[src/rtl/io_bus_ctrl.sv]
// rtl/io_bus_ctrl.sv - memory-mapped I/O unit: key/switch debounce, sticky key status, HEX/LED registers
module io_bus_ctrl #(
    parameter int DBITS      = 16,
    parameter int DEB_CYCLES = 500000,
    parameter int CNTBITS    = 20
) (
    input  logic             CLK,
    input  logic             RESET,
    input  logic [DBITS-1:0] ADDR,
    input  logic [DBITS-1:0] DIN,
    input  logic             WE,
    output logic [DBITS-1:0] DOUT,
    output logic             SEL,
    input  logic [3:0]       KEY,
    input  logic [9:0]       SW,
    output logic [15:0]      HEX_VAL,
    output logic [9:0]       LEDR_VAL,
    output logic [7:0]       LEDG_VAL
);

    localparam int NIN = 14;
    localparam logic [CNTBITS-1:0] CNT_LAST = CNTBITS'(DEB_CYCLES - 1);
    localparam logic [15:0] DEAD = 16'hDEAD;

    localparam logic [2:0] IDX_KDATA = 3'd0;
    localparam logic [2:0] IDX_SDATA = 3'd1;
    localparam logic [2:0] IDX_KSTAT = 3'd2;
    localparam logic [2:0] IDX_HEX   = 3'd4;
    localparam logic [2:0] IDX_LEDR  = 3'd5;
    localparam logic [2:0] IDX_LEDG  = 3'd6;

    logic [3:0]         key_s1, key_s2;
    logic [9:0]         sw_s1, sw_s2;
    logic [NIN-1:0]     sync_vec;
    logic [NIN-1:0]     stable;
    logic [NIN-1:0]     hit;
    logic [CNTBITS-1:0] cnt [NIN];
    logic [3:0]         press;
    logic [3:0]         kstat;
    logic [3:0]         kclr;
    logic [15:0]        hex_q;
    logic [9:0]         ledr_q;
    logic [7:0]         ledg_q;
    logic [2:0]         idx;
    logic               wr_en;
    logic [15:0]        rdata;
    logic               addr_unused;

    // Keys sync to 1 (released) so reset never looks like a press.
    always_ff @(posedge CLK) begin
        if (RESET) begin
            key_s1 <= 4'hF;
            key_s2 <= 4'hF;
            sw_s1  <= 10'd0;
            sw_s2  <= 10'd0;
        end else begin
            key_s1 <= KEY;
            key_s2 <= key_s1;
            sw_s1  <= SW;
            sw_s2  <= sw_s1;
        end
    end

    // Keys are debounced in pressed (inverted) form; bits [3:0] keys, [13:4] switches.
    assign sync_vec = {sw_s2, ~key_s2};

    always_comb begin
        hit = '0;
        for (int i = 0; i < NIN; i++) begin
            hit[i] = (sync_vec[i] != stable[i]) && (cnt[i] == CNT_LAST);
        end
    end

    always_ff @(posedge CLK) begin
        if (RESET) begin
            stable <= '0;
            for (int i = 0; i < NIN; i++) begin
                cnt[i] <= '0;
            end
        end else begin
            for (int i = 0; i < NIN; i++) begin
                if (sync_vec[i] == stable[i]) begin
                    cnt[i] <= '0;
                end else if (hit[i]) begin
                    stable[i] <= sync_vec[i];
                    cnt[i]    <= '0;
                end else begin
                    cnt[i] <= cnt[i] + CNTBITS'(1);
                end
            end
        end
    end

    assign press = hit[3:0] & sync_vec[3:0];

    assign SEL         = (ADDR[15:4] == 12'hFFF);
    assign idx         = ADDR[3:1];
    assign wr_en       = WE && SEL;
    assign addr_unused = ADDR[0];

    assign kclr = (wr_en && idx == IDX_KSTAT) ? DIN[3:0] : 4'd0;

    // A press landing on the same edge as a W1C keeps the bit set.
    always_ff @(posedge CLK) begin
        if (RESET) begin
            kstat  <= 4'd0;
            hex_q  <= 16'd0;
            ledr_q <= 10'd0;
            ledg_q <= 8'd0;
        end else begin
            kstat <= (kstat & ~kclr) | press;
            if (wr_en && idx == IDX_HEX)  hex_q  <= DIN[15:0];
            if (wr_en && idx == IDX_LEDR) ledr_q <= DIN[9:0];
            if (wr_en && idx == IDX_LEDG) ledg_q <= DIN[7:0];
        end
    end

    always_comb begin
        rdata = DEAD;
        if (SEL) begin
            case (idx)
                IDX_KDATA: rdata = {12'd0, stable[3:0]};
                IDX_SDATA: rdata = {6'd0, stable[13:4]};
                IDX_KSTAT: rdata = {12'd0, kstat};
                IDX_HEX:   rdata = hex_q;
                IDX_LEDR:  rdata = {6'd0, ledr_q};
                IDX_LEDG:  rdata = {8'd0, ledg_q};
                default:   rdata = DEAD;
            endcase
        end
    end

    assign DOUT     = DBITS'(rdata);
    assign HEX_VAL  = hex_q;
    assign LEDR_VAL = ledr_q;
    assign LEDG_VAL = ledg_q;

endmodule

[config.mk]
export PLATFORM = asap7
export DESIGN_NAME = io_bus_ctrl
export DESIGN_NICKNAME = d
export VERILOG_FILES = /design/src/rtl/io_bus_ctrl.sv
export SDC_FILE = /design/constraint.sdc
export NUM_CORES = 1
export LEC_CHECK = 0
export BUFFER_PORTS_ARGS = -buffer_cell BUFx2_ASAP7_75t_R
export CORE_MARGIN = 1.5
export CORE_UTILIZATION = 55
export CORNER = TC
export DETAILED_ROUTE_END_ITERATION = 10
export GPL_ROUTABILITY_DRIVEN = 0
export PLACE_DENSITY_LB_ADDON = 0.25
export SLEW_MARGIN = 20
export SYNTH_ARGS = -nofsm -noshare
export SYNTH_HDL_FRONTEND = slang
export SYNTH_SLANG_ARGS = --single-unit
[constraint.sdc]
# times in ps, capacitances in fF
create_clock -name CLK -period 410 [get_ports CLK]
set_input_delay 20.5 -clock CLK [delete_from_list [all_inputs] [get_ports CLK]]
set_output_delay 20.5 -clock CLK [all_outputs]
set_load 10 [all_outputs]
## After elaboration in Yosys (flattened, before gate mapping)

Memories as Yosys holds them, arrays and structs flattened.
Index checks and enable logic that the tools add are counted.
Widths: inputs -> output; s select.

- Memories: 1
- Word-level logic and storage cells: 381
- Bits in writable memories: 280
- Input bits: 49
- Register bits after elaboration: 80
- Output and inout bits: 51

- Bitwise gates (word level): 61
- Eq/ne operators: 48
- $add $sub $neg: 14
- Reduce and logical (&&, ||, !) cells: 34
- Multiplexer cells: 201

Memories:

| memory | words | bits a word | rd ports | clocked after Yosys merged registers in | wr ports | line | source |
|---|---|---|---|---|---|---|---|
| cnt | 14 | 20 | 14 | 0 | 14 | 37 | `logic [CNTBITS-1:0] cnt [NIN];` |

Operator list:

| cell | number |
|---|---|
| $mux 20 | 42 |
| $add 20x1->20 const B | 14 |
| $eq 20x19->1 const B | 14 |
| $mux 1 | 156 |
| $pmux 16 s6 | 1 |
| $or 1x1->1 | 42 |
| $reduce_and 2->1 | 14 |
| $logic_and 1x1->1 | 19 |
| $mux 16 | 1 |
| $eq 1x1->1 | 14 |
| $ne 1x1->1 | 14 |
| $not 1->1 | 14 |
| $eq 12x12->1 const B | 1 |
| $eq 3x3->1 const B | 3 |
| $and 4x4->4 | 2 |
| $not 4->4 | 2 |
| $mux 4 | 1 |
| $or 4x4->4 | 1 |
| $eq 3x1->1 const B | 1 |
| $eq 3x2->1 const B | 1 |
| $logic_not 3->1 | 1 |

## Longest topological paths before layout

Gate-level depths: netlist of run 1.

- Word-level depth: 9
- Gate-level depth with buffers: 7
- Gate-level depth less buffers: 5

## Worst setup path after synthesis of run 1

Ideal clock, no wire load.

- Path type: register -> register
- From: memory cnt[2][0], in the netlist cnt[0][40]
- To: memory cnt[2][17], in the netlist cnt[0][57]
- Stages on the path, launching flop included: 7
- Required time: 393.1 ps
- Buffers on the path: 1
- Slack: 93.6 ps
- Arrival: 299.5 ps
- Clock period less this slack: 316.4 ps
- Setup time: 16.9 ps
- Path through: DFFHQNx1 -> OR5x1 -> OR4x1 -> BUFx2 -> OR4x1 -> XOR2x2 -> AND2x2

RTL lines:

| element | line |
|---|---|
| start, declared | 37 |

==> results of run 1 <==
==> registers in the layout, summed over array words and instances, names as in the netlist <==
register / flops
HEX_VAL: 16
key_s1: 4
kstat: 4
key_s2: 4
stable: 14
sw_s2: 10
sw_s1: 10
LEDG_VAL: 8
LEDR_VAL: 10
cnt: 280
==> per-stage QoR <==
stage	setup WS (ps)	instances	instance area (um^2)
after floorplan	93.6	1662	228
after global placement	61.5	1850	234
after detailed placement	58.0	1850	234
after CTS	55.5	2049	254
after global routing	38.8	2057	255
final	54.5	2057	255
==> layer usage <==
metal,vias to the layer above,GRT usage,share of wire
M7,-,0,0
M6,0,0,0
M5,0,0.0257,0.037
M4,129,0.0220,0.081
M3,661,0.173,0.47
M2,8129,0.217,0.41
M1,6212,-,-
==> cell type report <==
| type | instances | area [um^2] |
|---|---|---|
| Sequential cell | 360 | 105 |
| Timing Repair Buffer | 235 | 17.2 |
| Inverter | 106 | 4.65 |
| Clock buffer | 75 | 10.7 |
| Multi-Input combinational cell | 1133 | 113 |
| Fill cell | 2008 | 151 |
| Tap cell | 148 | 4.32 |
==> cell usage in the layout, fill, tap and decap left out, types with 2 or more instances in the layout <==
cell,Yosys,layout
BUFx3,7,5
BUFx4f,2,13
AND4x1,27,27
OA222x2,5,5
AND2x4,5,5
OR3x1,117,117
AND3x2,8,8
AOI211x1,5,5
OR2x4,2,2
BUFx2,51,244
NAND2x1,189,189
AND5x1,4,4
AOI21x1,3,3
OR2x2,68,68
NOR3x1,6,6
OA21x2,5,5
XOR2x2,59,59
AND3x1,225,225
BUFx4,0,5
OR5x1,27,27
AO32x1,2,2
XNOR2x2,19,19
OR4x1,78,78
BUFx10,0,3
BUFx8,0,40
INVx1,106,105
OAI21x1,57,57
DFFHQNx1,360,360
OA22x2,4,4
AND2x2,82,82
OA211x2,52,52
AO21x1,53,53
NOR2x1,27,27
==> worst max-delay path, cell delays in order, from the launching register on <==
cell and delay (ps):
DFFHQNx1 72, AND4x1 37, AND5x1 42, AND5x1 55
NOR3x1 66, OA211x2 73
==> power by group through the flow <==
| stage | combinational, mW | clock, mW | sequential, mW |
|---|---|---|---|
| 2_1_floorplan | 0.0322 | 0 | 1.08 |
| 3_3_place_gp | 0.0419 | 0 | 1.09 |
| 3_5_place_dp | 0.0421 | 0 | 1.09 |
| 4_1_cts | 0.0597 | 0.844 | 1.05 |
| 5_1_grt | 0.0646 | 0.882 | 1.05 |
| 6_report | 0.0613 | 0.833 | 1.05 |
==> kinds of logic (layout without fill, tap and decap cells) <==
| kind of cell | Yosys count | after routing |
|---|---|---|
| flops | 360 | 360 |
| buf+inv | 169 | 416 |
| compound gates | 188 | 188 |
| simple gates | 867 | 867 |
| xor+xnor | 78 | 78 |
==> path summary, 6_finish.rpt <==
check | endpoint | start | depth (start not counted)
setup reg to reg | cnt[0][54]$_SDFF_PN0_ | cnt[0][51]$_SDFF_PN0_ | 5
hold / removal | sw_s2[6]$_SDFF_PP0_ | RESET | 4
setup / recovery | cnt[0][54]$_SDFF_PN0_ | cnt[0][51]$_SDFF_PN0_ | 5
hold reg to reg | key_s2[3]$_SDFF_PP1_ | key_s1[3]$_SDFF_PP1_ | 1
==> impl_metrics.yaml, run 1 <==
cts:
  clock_latency_ps: 102
  cts_buffers: 43
  cts.reportedPaths.clkPinSlew_ps: 16
  cts_root_buffer: "BUFx4"
  cts-resized-gates: 0
  cts_tree: "done"
  hold_buffers: 124
  htreeDepth: 2
  max-clock-path-buffers: 3
  cts_setup_buffers: 0
  cts_sinks: 360
sta:
  fmax_ghz: 2.81
  tightest_slew_ps: 145
  finalSetupTns_ps: 0
  period_minus_slack_ps: 355
  hold_ws_ps: 6.43
  timing.final.crit_share: 0.867
  rsz0062_at_grt: "false"
  finClkSkew_ps: 9.44
  final-hold-violation-count: 0
  setup_viol: 0
  slew_violations: 0
  relSlewSlack: 0.547
route:
  vias: 15100
  wl_m2_um: 1670
  route.m3.wl_um: 1910
  wl_per_cell_um: 1.98
  drt_pass1_iterations: 4
  wl_um: 4060
  drt.antenna.violating_nets: 0
  drcViolationCount: 0
  dr_wl_m4_um: 331
  drt_iter0_markers: 386
  vias_per_cell: 7.36
job:
  drv_cap: 0
yosys:
  syn-instance-count: 1662
  async_reset_ff_frac: 0
  synth-seq-cells: 360
  syn_avg_cell_area_um2: 0.137
  synthSimpleGateAreaFrac: 0.348
  yosysMostFrequentCell: "DFFHQNx1"
  synth_compound_gate_area_share: 0.0928
  synth_cell_type_count: 35
  synth-xor-area-share: 0.0550
  syn-num-nets: 1711
  netlist_area_um2: 228
  synth_comb_area_leader: "simple AND/OR/NAND/NOR gates"
  synthTopCellsByArea: "DFFHQNx1 (46%), AND3x1 (8.7%), NAND2x1 (7.3%)"
  synthAdderAreaFrac: 0
  yosys-top-cells-count: "DFFHQNx1 (360), AND3x1 (225), NAND2x1 (189)"
  yosysSeqAreaShare: 0.461
  ys.flop_type: "DFFHQNx1"
  yosysTopAreaCell: "DFFHQNx1"
  yosysWarnings: 2
  synth_top_area_share: 0.461
min_path:
  min_path_type: "input port to flop"
grt:
  grt_start_max_net_pins: 43
  grt-ovfl-total: 0
  grt_pass1_vias: 13900
  grt_util_all_layers: 0.0893
  grt_pass1_wl_um: 6560
cells_and_area:
  nets: 1928
  synthToLayoutAreaGrowth_pct: 12.0
  drive_above_1_share: 0.325
  antenna_cells: 0
  final_util: 0.628
placed_design:
  port_buffers: 98
  dp_hpwl_um: 2770
floorplanning:
  die-area_um2: 545
  core_area_um2: 406
  initial_core_util: 0.561
  rows: 74
  io_pins: 100
  die_h_um: 23.3
  die_w_um: 23.3
critical_path:
  r2r_slack_ps: 55
  crit_arrival_ps: 448
  startpoint_type: "flop"
  critPathRequiredTime_ps: 502
  cp-end-kind: "flop"
  worstPathMaxFanout: 19
  crit_type: "flop to flop"
power_and_ir_drop:
  pwr_density_cell_mw_per_mm2: 7640
  switching_power_uw: 396
  power_frac_comb: 0.032
  p_total_mw: 1.95
  clkPwrFrac: 0.428
  p_sw_frac: 0.204
  peakVddDrop_mv: 4.73
  cellLeakagePower_nw: 239
  intPower_mw: 1.55
  seqPwrFrac: 0.541
status:
  outcome: "completed"
Power figures use the tool's default switching activity.
==> run 2, diff against run 1 <==
- CORE_UTILIZATION: 55 -> 60
==> run 2 against run 1 <==
- combinational power about the same
- power fell by 0.56%
- via count about the same
- critical endpoint unchanged
- highest routed layer unchanged
==> impl_metrics.yaml, run 2 (synthesis gave the netlist of run 1 again) <==
grt:
  grt_util_all_layers: 0.0930
  grt_pass1_wl_um: 6480
  grt_pass1_vias: 14200
  grt-ovfl-total: 0
  grt_start_max_net_pins: 32
route:
  vias: 15100
  wl_per_cell_um: 1.93
  drcViolationCount: 0
  vias_per_cell: 7.38
  drt_iter0_markers: 301
  drt.antenna.violating_nets: 0
  drt_pass1_iterations: 4
  wl_um: 3960
sta:
  relSlewSlack: 0.549
  finClkSkew_ps: 7.30
  period_minus_slack_ps: 358
  final-hold-violation-count: 0
  setup_viol: 0
  fmax_ghz: 2.80
  finalSetupTns_ps: 0
  timing.final.crit_share: 0.872
  slew_violations: 0
  hold_ws_ps: 4.92
  tightest_slew_ps: 144
  rsz0062_at_grt: "false"
cells_and_area:
  nets: 1925
  largest_reg_flops: 280
  top_register: "cnt"
  layout_commonest_cell: "DFFHQNx1"
  antenna_cells: 0
  most-common-layout-cells: "DFFHQNx1 (360), BUFx2 (242), AND3x1 (225)"
  drive_above_1_share: 0.325
  instances_no_fill: 2050
  synthToLayoutAreaGrowth_pct: 11.8
placed_design:
  port_buffers: 98
  placedCellCount: 1848
  dp_hpwl_um: 2740
power_and_ir_drop:
  cellLeakagePower_nw: 239
  peakVddDrop_mv: 2.53
  pwr_density_cell_mw_per_mm2: 7600
floorplanning:
  initial_core_util: 0.611
  die_w_um: 22.5
  die-area_um2: 505
  rows: 71
  core_area_um2: 373
  io_pins: 100
  die_h_um: 22.5
status:
  outcome: "completed"
cts:
  cts.reportedPaths.clkPinSlew_ps: 16
  clock_latency_ps: 101
  htreeDepth: 2
  cts_tree: "done"
  cts_root_buffer: "BUFx4"
  cts_buffers: 42
  max-clock-path-buffers: 3
  cts_setup_buffers: 0
  cts_sinks: 360
critical_path:
  crit_arrival_ps: 450
  startpoint_type: "flop"
  cp-end-kind: "flop"
  crit_type: "flop to flop"
  critPathRequiredTime_ps: 503
  worstPathMaxFanout: 19
min_path:
  min_path_type: "input port to flop"
job:
  drv_cap: 0
run 2: changes by cell type in the layout (fill, tap and decap cells not counted), sizes merged:
| cell | previous run | this run |
|---|---|---|
| BUF | 310 | 309 |
run 2: power by group:
group          leakage (nW)  internal [mW]  switching [mW]
sequential             78.9           1.05         0.00408
combinational           146         0.0306          0.0305
clock                  13.7          0.467           0.355
run 2: worst max-delay path, stage by stage, from the launching register on:
cell	delay, ps
DFFHQNx1	68
OR5x1	68
NOR2x1	17
AND5x1	56
NOR3x1	65
OA211x2	73
run 2: metal layers:
layer / up-vias / routed length [um] / GRT usage
M1: 6208 / - / -
M6: 0 / 0 / 0
M2: 8198 / 1600 / 0.218
M3: 623 / 1940 / 0.188
M5: 0 / 109 / 0.0201
M7: - / 0 / 0
M4: 110 / 311 / 0.0263
run 2: final timing paths:
check	slack (ps)	from	to	cells past startpoint
worst min register to register	43	sw_s1[7]$_SDFF_PP0_	sw_s2[7]$_SDFF_PP0_	1
worst max register to register	52	cnt[0][40]$_SDFF_PN0_	cnt[0][54]$_SDFF_PN0_	5
worst max-delay path	52	cnt[0][40]$_SDFF_PN0_	cnt[0][54]$_SDFF_PN0_	5
worst min-delay path	5	RESET	sw_s2[6]$_SDFF_PP0_	4
run 2: cell type report:
class	count	area, um^2
multi-input cells	1133	113
clock buffers	76	10.6
repair buffers	233	17.1
well taps	142	4.14
flip-flops and latches	360	105
fillers	1845	118
inverters	106	4.65
run 2: timing repair:
item | in CTS | in global routing
hold buffers | 122 | 4
endpoints found under the setup margin | 0 | 0
endpoints found under the hold margin | 65 | 5
resized for setup | 0 | 0
run 2: through the flow:
stage | power (mW) | setup WS [ps] | utilization | instance area, um^2
after floorplan | 1.12 | 93.6 | - | 228
after global placement | 1.13 | 65.8 | 0.630 | 235
after detailed placement | 1.13 | 60.3 | 0.630 | 235
final | 1.93 | 52.3 | 0.683 | 254
after global routing | 1.98 | 40.2 | 0.683 | 254
after CTS | 1.94 | 56.5 | 0.682 | 254
==> run 3, diff against run 2 <==
- clock period: 410 -> 376 ps (I/O delays scaled with it)
==> run 3 against run 2 <==
- design area grew 0.37%
- hold slack gained 1.5 ps
- critical path type unchanged
- clock power grew 13%
- core utilization grew 0.25 points
- sequential share of layout area shrank 0.15 points
- combinational power grew 10%
- critical path depth grew 1
- die area is the same
- register-to-register slack lost 8 ps
==> impl_metrics.yaml, run 3 (synthesis gave the netlist of run 1 again) <==
critical_path:
  critPathRequiredTime_ps: 472
  worstPathMaxFanout: 11
  startpoint_type: "flop"
  rr_endpoint: "cnt[0][47]$_SDFF_PN0_"
  r2r.worst_path.cells: 6
  r2r-start: "cnt[0][51]$_SDFF_PN0_"
  r2r_slack_ps: 45
  crit_type: "flop to flop"
  crit_arrival_ps: 427
  cp-end-kind: "flop"
route:
  wl_um: 4030
  route.m3.wl_um: 2000
  drt_iter0_markers: 394
  vias: 15300
  wl_per_cell_um: 1.96
  vias_per_cell: 7.43
  drcViolationCount: 0
  drt_pass1_iterations: 4
  wl_m2_um: 1610
  dr_wl_m4_um: 321
  drt.antenna.violating_nets: 0
floorplanning:
  die-area_um2: 505
  die_w_um: 22.5
  initial_core_util: 0.611
  rows: 71
  die_h_um: 22.5
  core_area_um2: 373
  io_pins: 100
power_and_ir_drop:
  intPower_mw: 1.70
  cellLeakagePower_nw: 241
  peakVddDrop_mv: 3.00
  pwr_density_cell_mw_per_mm2: 8380
  p_sw_frac: 0.203
  power_frac_comb: 0.032
  seqPwrFrac: 0.536
  clkPwrFrac: 0.433
  switching_power_uw: 435
sta:
  setup_viol: 0
  fmax_ghz: 3.02
  finClkSkew_ps: 6.79
  tightest_slew_ps: 148
  slew_violations: 0
  hold_ws_ps: 6.46
  rsz0062_at_grt: "false"
  timing.final.crit_share: 0.881
  final-hold-violation-count: 0
  period_minus_slack_ps: 331
  finalSetupTns_ps: 0
  relSlewSlack: 0.536
cts:
  cts_sinks: 360
  cts_root_buffer: "BUFx4"
  htreeDepth: 2
  cts_tree: "done"
  cts-resized-gates: 0
  max-clock-path-buffers: 3
  clock_latency_ps: 101
  cts.reportedPaths.clkPinSlew_ps: 17
  cts_buffers: 42
placed_design:
  dp_hpwl_um: 2740
  port_buffers: 98
  place_area_um2: 235
cells_and_area:
  largest_reg_flops: 280
  nets: 1933
  most-common-layout-cells: "DFFHQNx1 (360), BUFx2 (240), AND3x1 (225)"
  antenna_cells: 0
  drive_above_1_share: 0.327
  final_cell_area_um2: 255
  layout_commonest_cell: "DFFHQNx1"
  fillers: 1783
  top_register: "cnt"
  synthToLayoutAreaGrowth_pct: 12.2
grt:
  grt_start_max_net_pins: 38
  grt_pass1_vias: 14300
  grt_util_all_layers: 0.0934
  grt_pass1_wl_um: 6500
  grt-ovfl-total: 0
min_path:
  whs_endpoint: "sw_s1[2]$_SDFF_PP0_"
  worstHoldStart: "SW[2]"
  hold_depth: 6
  min_path_type: "input port to flop"
job:
  drv_cap: 0
status:
  outcome: "completed"
run 3: cell type report:
cell class | instances | area, um^2 | share of cell area
flip-flops and latches | 360 | 105 | 0.411
well taps | 142 | 4.14 | 0.0162
multi-input cells | 1133 | 113 | 0.442
inverters | 106 | 4.65 | 0.0182
clock buffers | 74 | 10.8 | 0.0425
clock inverters | 1 | 0.0729 | 0.000285
repair buffers | 241 | 17.7 | 0.0695
run 3: power groups by stage:
stage | Sequential (mW) | Combinational, mW | Clock (mW)
2_1_floorplan | 1.18 | 0.0351 | 0
3_3_place_gp | 1.18 | 0.0463 | 0
3_5_place_dp | 1.18 | 0.0467 | 0
4_1_cts | 1.15 | 0.0650 | 0.933
5_1_grt | 1.14 | 0.0705 | 0.971
6_report | 1.15 | 0.0676 | 0.925
run 3: repair_timing:
action                    CTS  global route
setup buffers               0             0
hold buffers              121            10
hold endpoints to repair   68            10
run 3: layer usage:
metal  GRT usage  vias up  share of wire
M1             -     6223              -
M5        0.0195        0          0.026
M7             0        -              0
M3         0.192      692           0.49
M4        0.0251      116          0.080
M2         0.217     8245           0.40
M6             0        0              0
run 3: how the worst max path moves through the flow:
stage / from / endpoint / slack, ps / depth (start not counted)
floorplan: cnt[0][40]$_SDFF_PN0_ / cnt[0][57]$_SDFF_PN0_ / 60 / 6
global placement: cnt[0][40]$_SDFF_PN0_ / cnt[0][57]$_SDFF_PN0_ / 47 / 5
detailed placement: cnt[0][40]$_SDFF_PN0_ / cnt[0][57]$_SDFF_PN0_ / 44 / 5
CTS: stable[9]$_SDFFE_PP0P_ / DOUT[5] / 44 / 5
global route: stable[9]$_SDFFE_PP0P_ / DOUT[5] / 34 / 5
finish: cnt[0][51]$_SDFF_PN0_ / cnt[0][47]$_SDFF_PN0_ / 45 / 6
run 3: per-stage QoR:
| step | cells | setup slack, ps | power, mW | util |
|---|---|---|---|---|
| after floorplan | 1662 | 59.6 | 1.22 | - |
| after CTS | 2047 | 43.7 | 2.15 | 0.683 |
| final | 2057 | 44.6 | 2.14 | 0.685 |
| after global placement | 1851 | 46.5 | 1.23 | 0.630 |
| after global routing | 2057 | 34.3 | 2.19 | 0.685 |
| after detailed placement | 1851 | 43.9 | 1.23 | 0.630 |
run 3: worst max-delay path, stage by stage (launching register included):
cell and delay, ps:
DFFHQNx1 73, AND4x1 37, AND5x1 41, AND5x1 56, NOR3x1 49, BUFx3 44
AND2x2 25
